===== src/rtl/audio_pkg.sv =====
// Shared types and constants for the two-channel tone mixer.
// Holds the waveform select encoding, default phase width, mid-scale
// output code and the quarter-wave sine table used by each oscillator.
package audio_pkg;

  localparam int         PHASE_W_DEF = 27;
  localparam logic [7:0] SAMPLE_MID  = 8'd128;

  typedef enum logic [2:0] {
    GEN_OFF    = 3'd0,
    GEN_SQUARE = 3'd1,
    GEN_SAW    = 3'd2,
    GEN_TRI    = 3'd3,
    GEN_SINE   = 3'd4,
    GEN_NOISE  = 3'd5
  } gen_sel_e;

  // round(127*sin(2*pi*i/256)) for i = 0..64; entry 64 is the positive peak
  localparam logic [6:0] SINE_QTR [65] = '{
      0,   3,   6,   9,  12,  16,  19,  22,  25,  28,
     31,  34,  37,  40,  43,  46,  49,  51,  54,  57,
     60,  63,  65,  68,  71,  73,  76,  78,  81,  83,
     85,  88,  90,  92,  94,  96,  98, 100, 102, 104,
    106, 107, 109, 111, 112, 113, 115, 116, 117, 118,
    120, 121, 122, 122, 123, 124, 125, 125, 126, 126,
    126, 127, 127, 127, 127
  };

  // Full-cycle sine from the quarter table: p[6] mirrors within a half,
  // p[7] selects the negative half.
  function automatic logic signed [7:0] sine_lut(input logic [7:0] p);
    logic [6:0] idx;
    logic [7:0] mag;
    idx = p[6] ? (7'd0 - p[6:0]) : p[6:0];
    mag = {1'b0, SINE_QTR[idx]};
    return p[7] ? -$signed(mag) : $signed(mag);
  endfunction

endpackage


===== src/rtl/audio_channel_osc.sv =====
// One tone channel: phase accumulator, waveform shaping, volume scaling
// and the stage A sample register. Output is a signed 8-bit sample.
// Build option: AUDIO_NOISE_GEN_EN adds a per-channel 16-bit LFSR noise
// source on gen_sel 5; without it gen_sel 5 is silent and no LFSR exists.
module audio_channel_osc
  import audio_pkg::*;
#(
  parameter int PHASE_W = PHASE_W_DEF
`ifdef AUDIO_NOISE_GEN_EN
  ,
  parameter logic [15:0] NOISE_SEED = 16'hACE1
`endif
) (
  input  logic              clk_i,
  input  logic              rst_i,
  input  logic              en_i,
  input  logic [2:0]        gen_sel_i,
  input  logic [15:0]       freq_i,
  input  logic [7:0]        volume_i,
  output logic signed [7:0] sample_o
);

  logic [PHASE_W-1:0] phase_q, phase_d, phase_sum;
  logic [7:0]         p;
  logic [6:0]         tri_t;
  logic signed [7:0]  wave;
  logic signed [16:0] wave_x, vol_x;
  logic signed [15:0] prod;
  logic signed [7:0]  s_q, s_d;

  assign p = phase_q[PHASE_W-1 -: 8];

  // Next phase: wraps freely while enabled, parked at zero when disabled
  always_comb begin
    phase_sum = phase_q + PHASE_W'(freq_i);
    phase_d   = en_i ? phase_sum : '0;
  end

`ifdef AUDIO_NOISE_GEN_EN
  logic [15:0] lfsr_q, lfsr_d;

  // Fibonacci LFSR (taps 16,14,13,11) steps whenever the waveform index moves
  always_comb begin
    lfsr_d = lfsr_q;
    if (en_i && (phase_sum[PHASE_W-1 -: 8] != p)) begin
      lfsr_d = {lfsr_q[14:0], lfsr_q[15] ^ lfsr_q[13] ^ lfsr_q[12] ^ lfsr_q[10]};
    end
  end

  // LFSR register; keeps its state across disable so noise does not restart
  always_ff @(posedge clk_i) begin
    if (rst_i) lfsr_q <= NOISE_SEED;
    else       lfsr_q <= lfsr_d;
  end
`endif

  // Waveform shaping from the top 8 phase bits, then volume scaling (floor)
  always_comb begin
    tri_t = p[7] ? ~p[6:0] : p[6:0];
    wave  = '0;
    case (gen_sel_i)
      GEN_SQUARE: wave = p[7] ? -8'sd127 : 8'sd127;
      GEN_SAW:    wave = $signed(p ^ 8'h80);
      GEN_TRI:    wave = $signed({tri_t, 1'b0} - 8'd127);
      GEN_SINE:   wave = sine_lut(p);
`ifdef AUDIO_NOISE_GEN_EN
      GEN_NOISE:  wave = $signed(lfsr_q[7:0]);
`else
      GEN_NOISE:  wave = '0;
`endif
      default:    wave = '0;
    endcase
    wave_x = 17'(wave);
    vol_x  = $signed({9'd0, volume_i});
    prod   = 16'(wave_x * vol_x);
    s_d    = en_i ? 8'(prod >>> 8) : '0;
  end

  // Phase accumulator and stage A sample register
  always_ff @(posedge clk_i) begin
    if (rst_i) begin
      phase_q <= '0;
      s_q     <= '0;
    end else begin
      phase_q <= phase_d;
      s_q     <= s_d;
    end
  end

  assign sample_o = s_q;

endmodule


===== src/rtl/audio_mixer_2ch.sv =====
// Two-channel tone synthesizer and mixer. Two oscillator channels feed a
// stage B register that averages them into an offset-128 unsigned sample.
// Build option: AUDIO_NOISE_GEN_EN enables the LFSR noise waveform and the
// NOISE_SEED parameter.
module audio_mixer_2ch
  import audio_pkg::*;
#(
  parameter int PHASE_W = PHASE_W_DEF
`ifdef AUDIO_NOISE_GEN_EN
  ,
  parameter logic [15:0] NOISE_SEED = 16'hACE1
`endif
) (
  input  logic        clk_i,
  input  logic        rst_i,
  input  logic        ch0_en_i,
  input  logic [2:0]  ch0_gen_sel_i,
  input  logic [15:0] ch0_freq_i,
  input  logic [7:0]  ch0_volume_i,
  input  logic        ch1_en_i,
  input  logic [2:0]  ch1_gen_sel_i,
  input  logic [15:0] ch1_freq_i,
  input  logic [7:0]  ch1_volume_i,
  output logic [7:0]  sample_data_o
);

  logic signed [7:0] ch0_s, ch1_s;
  logic signed [8:0] sum_w;
  logic [7:0]        sample_q, sample_d;

  audio_channel_osc #(
    .PHASE_W    (PHASE_W)
`ifdef AUDIO_NOISE_GEN_EN
    ,
    .NOISE_SEED (NOISE_SEED)
`endif
  ) u_ch0 (
    .clk_i     (clk_i),
    .rst_i     (rst_i),
    .en_i      (ch0_en_i),
    .gen_sel_i (ch0_gen_sel_i),
    .freq_i    (ch0_freq_i),
    .volume_i  (ch0_volume_i),
    .sample_o  (ch0_s)
  );

  audio_channel_osc #(
    .PHASE_W    (PHASE_W)
`ifdef AUDIO_NOISE_GEN_EN
    ,
    .NOISE_SEED (NOISE_SEED)
`endif
  ) u_ch1 (
    .clk_i     (clk_i),
    .rst_i     (rst_i),
    .en_i      (ch1_en_i),
    .gen_sel_i (ch1_gen_sel_i),
    .freq_i    (ch1_freq_i),
    .volume_i  (ch1_volume_i),
    .sample_o  (ch1_s)
  );

  // Halve the 9-bit sum so two full-scale channels cannot overflow, then
  // shift to offset-128
  always_comb begin
    sum_w    = 9'(ch0_s) + 9'(ch1_s);
    sample_d = 8'(sum_w >>> 1) + SAMPLE_MID;
  end

  // Stage B output register; reset parks the output at mid-scale silence
  always_ff @(posedge clk_i) begin
    if (rst_i) sample_q <= SAMPLE_MID;
    else       sample_q <= sample_d;
  end

  assign sample_data_o = sample_q;

endmodule


===== config.mk =====
export PLATFORM = ihp-sg13g2
export DESIGN_NAME = audio_mixer_2ch
export DESIGN_NICKNAME = d
export VERILOG_FILES = /design/src/rtl/audio_pkg.sv /design/src/rtl/audio_channel_osc.sv /design/src/rtl/audio_mixer_2ch.sv
export SDC_FILE = /design/constraint.sdc
export NUM_CORES = 1
export LEC_CHECK = 0
export BUFFER_PORTS_ARGS = -buffer_cell sg13g2_buf_2
export CAP_MARGIN = 0
export CORE_ASPECT_RATIO = 0.75
export CORE_MARGIN = 20
export CORE_UTILIZATION = 40
export CTS_CLUSTER_DIAMETER = 200
export CTS_CLUSTER_SIZE = 4
export DETAILED_ROUTE_END_ITERATION = 8
export PLACE_DENSITY = 0.68
export SYNTH_ARGS = -nofsm -noshare
export SYNTH_HDL_FRONTEND = slang
export SYNTH_SLANG_ARGS = --single-unit
export TNS_END_PERCENT = 1

===== constraint.sdc =====
create_clock -name clk_i -period 3.9 [get_ports clk_i]
set_clock_uncertainty 0.1 [all_clocks]
set_input_delay 0 -clock clk_i [delete_from_list [all_inputs] [get_ports clk_i]]
set_output_delay 0 -clock clk_i [all_outputs]
set_load 0.02 [all_outputs]

Yosys cells after proc, flatten, opt, wreduce, memory -nomap -nowiden --
Memory sizes are Yosys's and may differ from the RTL's. Cells that the tools add are included.
Word-level totals: bits in registers 78, latch bits 0, RAM bits 0, ROM bits 1792, bits of input ports 58, output and inout bits 8, word-level logic and storage cells 53, memories 2
Memories:
- (no name shown) | words 128, bits a word 7, read ports 1, clocked after Yosys merged registers in 0, wr ports 0, line audio_pkg.sv:35 | mag = {1'b0, SINE_QTR[idx]};
- (no name shown) | words 128, bits a word 7, read ports 1, clocked after Yosys merged registers in 0, wr ports 0, line audio_pkg.sv:35
Operators by class: $add $sub $neg 10, multipliers 2, div/mod/pow operators 0, magnitude comparators 2, equal/unequal tests 8, shifts and indexed selects 0, muxes and demuxes 14, bitwise operators 8, reductions and logical operators 2
Operator list (count):
- one-hot mux 8 bit (4 select lines) | 2
- two-way mux 7 bit | 8
- adder 27 x 16 -> 27 bit | 2
- multiplier 8 x 9 -> 16 bit | 2
- two-way mux 8 bit | 4
- greater-or-equal comparator 8 bit (second input constant) | 2
- negation 7 -> 8 bit | 2
- NOT 7 -> 8 bit | 2
- subtractor 8 x 7 -> 8 bit (second input constant) | 2
- NOT 7 bit | 2
- subtractor 1 x 7 -> 7 bit (first input constant) | 2
- equality test 3 x 2 -> 1 bit (second input constant) | 4
- adder 8 x 8 -> 9 bit | 1
- adder 8 bit (second input constant) | 1
- equality test 3 x 1 -> 1 bit (second input constant) | 2
- equality test 3 bit (second input constant) | 2
- NOT 1 bit | 4
- OR reduction 2 bit | 2

Depth between registers and ports, before layout --
Gate-level depths: netlist of run 1.
depth after elaboration 10, gate-level depth with buffers 33, mapped depth without buffers 23

Cells and area by module --
Synthesis of run 1 repeated with hierarchy kept, for this count alone.
Unflattened totals: cells, all modules 2406, area, all modules 27755.0 um2
By module, submodules not included:
- audio_channel_osc | instances 2, cells each 1168, area an instance 13364.9 um2, sequential area each 1714.6 um2
- audio_mixer_2ch | instances 1, cells each 70, area an instance 1025.1 um2, sequential area each 391.9 um2

Worst setup path before layout of run 1 --
Ideal clock, no wire load.
kind flip-flop to flip-flop, from register u_ch1.phase_q[21], to register u_ch1.s_q[6] (netlist: u_ch1.sample_o[6]), library setup time 125 ps, arrival 3664 ps, data required time 3675 ps, path slack 11 ps, stages on the path, launching flop included 33, path buffers 9, period minus slack after synthesis 3889 ps, cell sequence dfrbpq_1 -> buf_8 -> or4_1 -> buf_4 -> a221oi_1 -> buf_2 -> a221oi_1 -> o21ai_1 -> nand4_1 -> buf_4 -> a221oi_1 -> buf_8 -> mux2_1 -> buf_2 -> o21ai_1 -> xnor2_1 -> buf_2 -> or4_1 -> nand4_1 -> or3_1 -> buf_1 -> and2_1 -> buf_1 -> xnor2_1 -> mux2_1 -> a22oi_1 -> and4_1 -> nor3_2 -> nand2_2 -> a221oi_1 -> nand3b_1 -> nand3_1 -> a21oi_1
On the way: word-level cells in the longest chain between the ends 10, elaborated cells on any way between the ends 13, those cells by class add/sub (3); mul (1); mux (6); bitwise (2); memory (1)
RTL lines:
- from (decl) | line audio_channel_osc.sv:23 | logic [PHASE_W-1:0] phase_q, phase_d, phase_sum;
- from (signal assigned) | line audio_channel_osc.sv:85 | phase_q <= phase_d;
- subtractor 1 x 7 -> 7 bit | line audio_pkg.sv:34 | idx = p[6] ? (7'd0 - p[6:0]) : p[6:0];
- two-way mux 7 bit | line audio_pkg.sv:34
- NOT 7 -> 8 bit (not written as such) | line audio_pkg.sv:35
- memory (128 x 7 bit)
- two-way mux 7 bit (not written as such) (2 in a row) | line audio_pkg.sv:35
- negation 7 -> 8 bit | line audio_pkg.sv:36 | return p[7] ? -$signed(mag) : $signed(mag);
- two-way mux 8 bit | line audio_pkg.sv:36
- one-hot mux 8 bit (4 select lines) (*) | line audio_channel_osc.sv:61 | case (gen_sel_i)
- multiplier 8 x 9 -> 16 bit (*) | line audio_channel_osc.sv:75 | prod = 16'(wave_x * vol_x);
- to (signal assigned) | line audio_channel_osc.sv:83 | s_q <= '0;
- to (signal assigned) | line audio_channel_osc.sv:86 | s_q <= s_d;
- to (decl) | line audio_channel_osc.sv:29 | logic signed [7:0] s_q, s_d;
Mark *: on every way between the ends. The rest lies on a longest branch, timed or not. The select of a mux whose other input is x is not followed. A chain may end at the register's enable or synchronous reset.

Final worst setup path of run 1 --
from register u_ch1.phase_q[20], to register u_ch1.s_q[6] (netlist: u_ch1.sample_o[6])
Same word-level chain as after synthesis.

==> impl_metrics.toml, run 1 <==
[final_layout]
multiInputGateArea_sq_um = 19500
nets = 3064
area_delta_synth_final_pct = 24.3
antenna_cells = 0
drive_gt1_frac = 0.108
final_common_cell = "buf_1"
regArea_sq_um = 3830
filler_cell_count = 3938
mostFrequentLayoutCells = "buf_1, nor2_1, o21ai_1"

[job]
cap_viol_max_count = 0

[routing]
wl_um = 68400
routedWlPerCell_um = 22.8
vias = 18400
drc = 0
post_drt_via_cell_ratio = 6.13
drt-initial-drc-count = 1487
first_pass_iters = 5
ant_nets = 0

[critical_path]
cpMaxStageDelayCell = "a221oi_1"
critical_path_class = "flip-flop to flip-flop"
crit_family = "compound AO/OA/AOI/OAI gates"
crit_path_max_incr_delay_ns = 0.30
arrival_ns = 4.22
cp-start-kind = "flip-flop"
end_kind = "flip-flop"
cp.required_ns = 3.88
critical_path_buf_inv_count = 8
path_max_fanout = 8

[global_routing]
grt_pass1_vias = 17900
grt_antenna_before_repair = 0
grt_overflow = 0
grt_pass1_wl_um = 108000
grt_max_degree = 17
grtUsageTotal = 0.0987

[clock_network]
clock_path_buffers = 2
cts_tree = "built"
clockRootBuffer = "buf_16"
numCtsBuffers = 17
cts_max_level = 4
clkLatencyLatePin_ns = 0.22
clkSinkCount = 78
clk_pin_slew_ns = 0.02

[run_status]
status = "complete, but fails checks"
violations = "fanout limit, setup timing"

[place]
io_buffers = 65
pre_cts_slack_ns = -0.359
place.gp.congestion = 0.541
hpwl_um = 55600

[yosys]
synthCells = 2334
synth_seq_area_share = 0.145
mappedNetlistArea_sq_um = 26300
ys_seq_elements = 78
synth_flop_cell = "dfrbpq_1"
synth_cell_type_count = 39
yosysWarnings = 1
syn_area_per_cell_sq_um = 11.3

[sta]
period_share = 1.09
drv_fanout = 1
worst_pin_slew_ns = 0.333
slew_headroom = 0.867
setup_slack_ns = -0.340
slew_viol_final = 0
fmax_mhz = 236
rsz0062_at_grt = "yes"
finalHoldViolations = 0
setup_viol = 13
fin_crit_ns = 4.24

[die]
start_util = 0.405
dieArea_sq_um = 88000
rows = 58
core-area_sq_um = 64800
die_h_um = 262
nWellTaps = 0
top_level_ports = 66
die_w_um = 336

[min_path]
hold_class = "input port to flip-flop"

[power]
p_leak_nw = 2180
peakVddDrop_mv = 3.24
p_per_area_nw_per_um2 = 84.1
p_total_mw = 2.75
[path summary, 6_finish.rpt]
kind,start,end,slack [ns],depth (start not counted)
min,ch1_en_i,u_ch1.phase_q[11],0.01,3
max reg2reg,u_ch1.phase_q[20],u_ch1.sample_o[6],-0.34,31
max,u_ch1.phase_q[20],u_ch1.sample_o[6],-0.34,31
min reg2reg,u_ch1.phase_q[16],u_ch1.phase_q[16],0.22,2
[Yosys cell counts, types with 2 or more instances]
cell	n	area, sq um
a21o_1	93	1180
a21oi_1	156	1420
a21oi_2	11	160
a221oi_1	62	900
a22oi_1	83	900
and2_1	62	562
and3_1	19	241
and4_1	11	160
buf_1	176	1280
buf_2	63	572
buf_4	34	494
buf_8	17	401
dfrbpq_1	78	3820
inv_1	64	348
inv_2	5	36.3
mux2_1	29	526
mux4_1	2	76.2
nand2_1	223	1620
nand2_2	6	65.3
nand2b_1	52	472
nand3_1	81	735
nand3b_1	15	191
nand4_1	46	501
nor2_1	268	1950
nor2_2	8	87.1
nor2b_1	53	481
nor3_1	58	526
nor3_2	2	32.7
nor4_1	31	337
o21ai_1	228	2070
or2_1	34	308
or3_1	13	165
or4_1	8	116
xnor2_1	181	2630
xor2_1	58	842
[per-layer routing]
metal / wire, um / track usage
Metal2: 31300 / 0.223
Metal3: 32500 / 0.173
Metal4: 4320 / 0.00261
Metal5: 234 / 0.000389
[flip-flops by register name (all words and copies together), names as in the netlist]
name / flops
u_ch1.sample_o: 8
sample_data_o: 8
u_ch1.phase_q: 27
u_ch0.sample_o: 8
u_ch0.phase_q: 27
[kinds of logic (layout without fill, tap and decap cells)]
family	count (synthesis)	count (layout)	synth area share
AOI/OAI and AO/OA	633	633	0.252
muxes	31	31	0.0229
xor gates and xnor gates	239	239	0.132
buffers and inverters	360	955	0.121
DFF	78	78	0.145
and+or+nand+nor	992	992	0.326
other	1	78	0.000276
[cell type report]
| class | count | area share |
|---|---|---|
| Clock inverter | 2 | 0.000333 |
| Multi-Input combinational cell | 1895 | 0.597 |
| Sequential cell | 78 | 0.117 |
| Timing Repair Buffer | 867 | 0.232 |
| Inverter | 69 | 0.0118 |
| Tie cell | 78 | 0.0173 |
| Clock buffer | 17 | 0.0236 |
[power by group]
part,switching [mW],internal (mW)
clock,0.259,0.629
sequential,0.0177,1.13
combinational,0.394,0.313
[repair_timing]
action | 4_1_cts | 5_1_grt
pin swaps | 47 | 87
setup buffers | 31 | 32
endpoints found under the hold margin | 28 | 0
gates resized for setup | 37 | 54
hold buffers | 27 | 0
endpoints found under the setup margin | 13 | 23
[stage by stage]
step                std cells  setup TNS [ns]  hold WS, ns  area [sq um]  utilization
floorplan                2411               0       0.0218         26800            -
global placement         2897          -0.597        0.112         30500        0.471
detailed placement       2897           -1.71        0.111         30500        0.471
CTS                      2974           -1.21      0.00975         32200        0.496
global route             3006           -6.40      0.00513         32700        0.504
finish                   3006           -2.20       0.0124         32700        0.504
[worst reg2reg max path: cells and delay by family (launching register included)]
family | cells | stage delay (ns)
AO/OA/AOI/OAI | 11 | 1.50
AND/OR/NAND/NOR | 10 | 1.05
buffers and inverters | 8 | 0.89
flip-flops | 1 | 0.21
XOR/XNOR | 1 | 0.18
multiplexers | 1 | 0.17
Power figures use the tool's default switching activity.
==> run 2: changes to the inputs <==
- CORE_UTILIZATION: 40 -> 23
- PLACE_DENSITY: 0.68 -> not set
- PLACE_DENSITY_LB_ADDON: not set -> 0.15
==> run 2 against run 1 <==
The flow still finishes with violations (fanout limit, setup timing). Via count is 1.7% lower. Final cell count is 5.2% higher. Worst setup slack better by 0.030 ns. Cell area is 4.7% higher. Die area is 63% higher. Non-clock buffer count is 157 higher. Clock-buffer cell count stayed put. Sequential share of layout area is 0.50 points lower. Core utilization is 20 points lower. Worst hold slack better by 0.0026 ns. Sequential cell count stayed put. Wire length is 13% higher.
==> impl_metrics.toml, run 2 (synthesis gave the netlist of run 1 again) <==
[routing]
first_pass_iters = 4
vias = 18100
ant_nets = 0
drc = 0
routedWlPerCell_um = 24.4
drt-initial-drc-count = 883
post_drt_via_cell_ratio = 5.73
wl_um = 77200

[place]
io_buffers = 65
pre_cts_slack_ns = -0.439
hpwl_um = 64100
place.gp.congestion = 0.477

[sta]
rsz0062_at_grt = "yes"
setup_tns_ns = -2.36
slew_viol_final = 0
setup_slack_ns = -0.310
fin_crit_ns = 4.21
finalHoldViolations = 0
worst_pin_slew_ns = 0.339
fmax_mhz = 238
drv_fanout = 1
slew_headroom = 0.865
period_share = 1.08
setup_viol = 13

[critical_path]
path_max_fanout = 8
cp-start-kind = "flip-flop"
end_kind = "flip-flop"
worstSetupStartpoint = "u_ch1.phase_q[19]"
reg2regPathDepth = 31
crit_path_max_incr_delay_ns = 0.23
rr_startpoint = "u_ch1.phase_q[19]"
critical_path_depth = 31
critical_path_class = "flip-flop to flip-flop"
critical_path_buf_inv_count = 8
cp_common_cell = "buf_1"
cpMaxStageDelayCell = "a221oi_1"
crit_family = "compound AO/OA/AOI/OAI gates"
arrival_ns = 4.20
cp.required_ns = 3.89

[global_routing]
grt_pass1_vias = 18500
grtUsageTotal = 0.0686
use_metal2 = 0.148
use_metal4 = 0.0000578
grt_max_degree = 17
grt_overflow = 0
grt_util_metal3 = 0.128
grt_pass1_wl_um = 120000
grt_antenna_before_repair = 0
busiest_layer = "Metal2"

[die]
start_util = 0.235
nWellTaps = 0
rows = 76
die_h_um = 333
core-area_sq_um = 112000
top_level_ports = 66
die_w_um = 430
dieArea_sq_um = 143000

[clock_network]
cts_max_level = 4
clock_path_buffers = 2
clkSinkCount = 78
clk_pin_slew_ns = 0.03
clockRootBuffer = "buf_16"
numCtsBuffers = 17
cts_tree = "built"
clkLatencyLatePin_ns = 0.22

[power]
p_leak_nw = 4990
p_per_area_nw_per_um2 = 81.8
p_total_mw = 2.80
peakVddDrop_mv = 4.37

[final_layout]
drive_gt1_frac = 0.123
final_common_cell = "buf_1"
reg_top3 = "u_ch0.phase_q (27), u_ch1.phase_q (27)"
antenna_cells = 0
regArea_sq_um = 3840
nets = 3221
area_delta_synth_final_pct = 30.1
multiInputGateArea_sq_um = 19600
filler_cell_count = 7859
mostFrequentLayoutCells = "buf_1, nor2_1, o21ai_1"

[run_status]
status = "complete, but fails checks"
violations = "fanout limit, setup timing"

[min_path]
min-delay-start = "ch1_en_i"
hold_class = "input port to flip-flop"
holdPathStages = 3

[job]
cap_viol_max_count = 0
run 2: cell types whose count changed in the layout (fill, tap and decap cells not counted), sizes merged:
cell / delta
buf: +152
dlygate4sd3: +5
run 2: area by class of cell:
| cell class | count | share of cell area |
|---|---|---|
| clock buffers | 17 | 0.0226 |
| clock inverters | 2 | 0.000318 |
| inverters | 69 | 0.0113 |
| multi-input cells | 1895 | 0.573 |
| flip-flops and latches | 78 | 0.112 |
| tie cells | 78 | 0.0166 |
| repair buffers | 1024 | 0.264 |
run 2: repair_timing:
action | CTS | global route
endpoints found under the hold margin | 31 | 0
cloned | 0 | 0
pin swaps | 89 | 101
gates resized for setup | 52 | 91
setup buffers | 75 | 48
hold buffers | 32 | 0
setup endpoints to repair | 13 | 27
run 2: where the power goes:
group | internal [mW] | switching, mW | total (mW)
Combinational | 0.331 | 0.391 | 0.723
Sequential | 1.13 | 0.0182 | 1.15
Clock | 0.629 | 0.288 | 0.922
run 2: per-layer routing:
| metal | share of wire | vias up | wire [um] |
|---|---|---|---|
| Metal1 | - | 9594 | - |
| Metal2 | 0.49 | 8262 | 37500 |
| Metal3 | 0.50 | 268 | 38400 |
| Metal4 | 0.017 | 0 | 1280 |
| Metal5 | 0 | - | 0 |
run 2: worst paths after layout:
kind | endpoint | slack [ns]
worst max register to register | u_ch1.sample_o[6] | -0.31
worst min-delay path | u_ch1.phase_q[10] | 0.01
worst max-delay path | u_ch1.sample_o[6] | -0.31
worst min register to register | u_ch1.phase_q[16] | 0.21
run 2: worst reg2reg max path: cells and delay by family, from the launching register on:
family | cells | stage delay [ns]
compound gates | 11 | 1.51
xor+xnor | 2 | 0.23
simple gates | 10 | 1.27
flops | 1 | 0.22
buf+inv | 8 | 0.78
run 2: stage by stage:
step,std cells,instance area [sq um],util,hold WS (ns)
CTS,3116,33400,0.298,0.00341
global placement,2991,31300,0.279,0.121
finish,3163,34200,0.305,0.0150
global route,3163,34200,0.305,0.0184
detailed placement,2991,31300,0.279,0.119
floorplan,2411,26800,-,0.0218
==> run 3: changes to the inputs <==
- SETUP_SLACK_MARGIN: not set -> 0.5
- SYNTH_HIERARCHICAL: not set -> 1
==> run 3 against run 2 <==
Critical path depth decreased by 3. First-iteration DRC count increased by 11%. Worst setup slack improved by 0.13 ns. Global-route usage about the same. The run still ends with fanout limit, setup timing unresolved. Non-clock buffer count decreased by 31. Power increased by 6.9%. Sequential cell count unchanged. Highest routed layer unchanged. Core utilization decreased by 0.51 points.
==> impl_metrics.toml, run 3 <==
[global_routing]
grtUsageTotal = 0.0687
grt_max_degree = 17
grt_overflow = 0
use_metal2 = 0.151
grt_pass1_vias = 19600
grt_pass1_wl_um = 126000
busiest_layer = "Metal2"
grt_antenna_before_repair = 0
use_metal4 = 0.0000278
grt_util_metal3 = 0.126

[critical_path]
critical_path_depth = 28
cp_common_cell = "xnor2_1"
r2r-end = "u_ch0/sample_o[3]"
critical_path_buf_inv_count = 8
path_max_fanout = 8
crit_path_max_incr_delay_ns = 0.28
crit_family = "simple AND/OR/NAND/NOR gates"
critical_path_class = "flip-flop to flip-flop"
worstSetupStartpoint = "u_ch0/phase_q[25]"
cp-start-kind = "flip-flop"
r2r_slack_ns = -0.18
cp.required_ns = 3.90
cpMaxStageDelayCell = "or4_1"
crit_end = "u_ch0/sample_o[3]"
arrival_ns = 4.09
end_kind = "flip-flop"
reg2regPathDepth = 28
rr_startpoint = "u_ch0/phase_q[25]"

[routing]
first_pass_iters = 5
routedWlPerCell_um = 24.9
vias = 19400
drc = 0
post_drt_via_cell_ratio = 5.91
drt-initial-drc-count = 978
wl_um = 81700
ant_nets = 0

[clock_network]
cts_max_level = 4
clk_pin_slew_ns = 0.03
numCtsBuffers = 17
clockRootBuffer = "buf_16"
clkLatencyLatePin_ns = 0.23
clock_path_buffers = 2
clkSinkCount = 78
cts_tree = "built"

[yosys]
post-synth-top-count-cell = "nor2_1"
synth_cell_type_count = 40
syn_area_per_cell_sq_um = 11.5
mappedNetlistArea_sq_um = 27800
yosys-top-cells-area = "dfrbpq_1, xnor2_1, o21ai_1"
yosys-top-cells-count = "nor2_1, nand2_1, o21ai_1"
yosysWarnings = 5
synth_flop_cell = "dfrbpq_1"
synth_top_area_frac = 0.138
synth_seq_area_share = 0.138
synthCells = 2406
synth_top_area_cell = "dfrbpq_1"
ys_seq_elements = 78

[final_layout]
final_common_cell = "buf_1"
filler_cell_count = 8304
nets = 3323
mostFrequentLayoutCells = "buf_1, nor2_1, o21ai_1"
drive_gt1_frac = 0.107
area_delta_synth_final_pct = 27.8
reg_top3 = "u_ch0/phase_q (27), u_ch1/phase_q (27)"
antenna_cells = 0

[die]
die_w_um = 441
core-area_sq_um = 118000
top_level_ports = 66
dieArea_sq_um = 150000
rows = 78
start_util = 0.235
die_h_um = 341
nWellTaps = 0

[sta]
finalHoldViolations = 0
rsz0062_at_grt = "yes"
fin_crit_ns = 4.08
slew_viol_final = 0
fmax_mhz = 245
worst_pin_slew_ns = 0.400
period_share = 1.05
drv_fanout = 1
setup_slack_ns = -0.184
setup_tns_ns = -1.17
setup_viol = 12
slew_headroom = 0.840

[place]
hpwl_um = 68400
io_buffers = 65
place.gp.congestion = 0.476

[run_status]
violations = "fanout limit, setup timing"
status = "complete, but fails checks"

[power]
p_per_area_nw_per_um2 = 84.3
sw_frac_of_total = 0.265
combPwrFrac = 0.280
peakVddDrop_mv = 6.27
switchingPower_mw = 0.793
internal_power_mw = 2.19
p_total_mw = 2.99
power.share.clock = 0.331
p_leak_nw = 5290
sequentialPowerShare = 0.389

[min_path]
hold_class = "input port to flip-flop"

[job]
cap_viol_max_count = 0
run 3: changes by cell type in the layout (fill, tap and decap cells not counted), sizes merged, moves of 13 or more:
cell,previous run,this run
or2,34,66
nor2b,53,66
nand3b,15,34
a21oi,167,192
a21o,93,71
buf,1009,972
dlygate4sd3,32,49
nor3,60,101
and2,62,48
a221oi,62,86
and4,11,26
run 3: worst min path at each step:
stage	depth (start not counted)	slack (ns)	start	endpoint
3_5_place_dp	2	0.08	rst_i	sample_data_o[5]
4_1_cts	6	0.07	ch1_freq_i[9]	u_ch1/phase_q[11]
2_1_floorplan	1	-0.05	rst_i	sample_data_o[5]
5_1_grt	6	0.13	ch1_freq_i[9]	u_ch1/phase_q[11]
6_report	6	0.15	ch1_freq_i[9]	u_ch1/phase_q[11]
3_3_place_gp	2	0.08	rst_i	sample_data_o[5]
run 3: cell families (layout without fill, tap and decap cells):
family	after synthesis	in the layout	share of synthesized area
simple gates	1104	1104	0.355
other cells	3	78	0.000784
xor+xnor	239	239	0.125
compound gates	664	664	0.251
buf+inv	295	1091	0.115
mux	23	23	0.0150
flops	78	78	0.138
run 3: area by class of cell:
cell class	count	area, sq um	share of cell area
Clock buffer	29	858	0.0242
Sequential cell	78	3840	0.108
Inverter	67	399	0.0112
Timing Repair Buffer	993	8890	0.250
Tie cell	78	566	0.0160
Multi-Input combinational cell	2030	20900	0.590
Clock inverter	2	10.9	0.000307
run 3: metrics by stage:
stage | setup WS, ns | area [sq um] | hold WS [ns] | cells | util
6_report | -0.184 | 35500 | 0.153 | 3277 | 0.300
5_1_grt | -0.556 | 35500 | 0.130 | 3277 | 0.300
4_1_cts | -0.133 | 35400 | 0.0659 | 3276 | 0.300
3_5_place_dp | -0.340 | 33500 | 0.0824 | 3182 | 0.284
3_3_place_gp | -0.350 | 33500 | 0.0827 | 3182 | 0.284
2_1_floorplan | 0.367 | 28400 | -0.0473 | 2481 | -
run 3: worst min-delay path, stage by stage:
cell	delay (ns)
buf_2	0.07
nor2_1	0.06
nor3_1	0.09
a21o_2	0.12
xnor2_1	0.09
nor2_1	0.03
run 3: repair_timing:
action | 4_1_cts | 5_1_grt
hold buffers | 50 | 0
endpoints found under the setup margin | 30 | 36
gates resized for setup | 30 | 18
hold endpoints to repair | 50 | 0
setup buffers | 13 | 1
pin swaps | 66 | 69
run 3: per-layer routing:
layer	wire length [um]	vias to the layer above
Metal5	0	-
Metal1	-	10200
Metal2	39300	8828
Metal4	2010	0
Metal3	40300	394
run 3: power by group through the flow:
stage | Sequential [mW] | Clock, mW | Combinational (mW)
global placement | 1.17 | 0 | 0.763
floorplan | 1.17 | 0 | 0.498
detailed placement | 1.17 | 0 | 0.766
CTS | 1.16 | 1.02 | 0.834
finish | 1.16 | 0.990 | 0.838
global route | 1.17 | 1.06 | 0.929
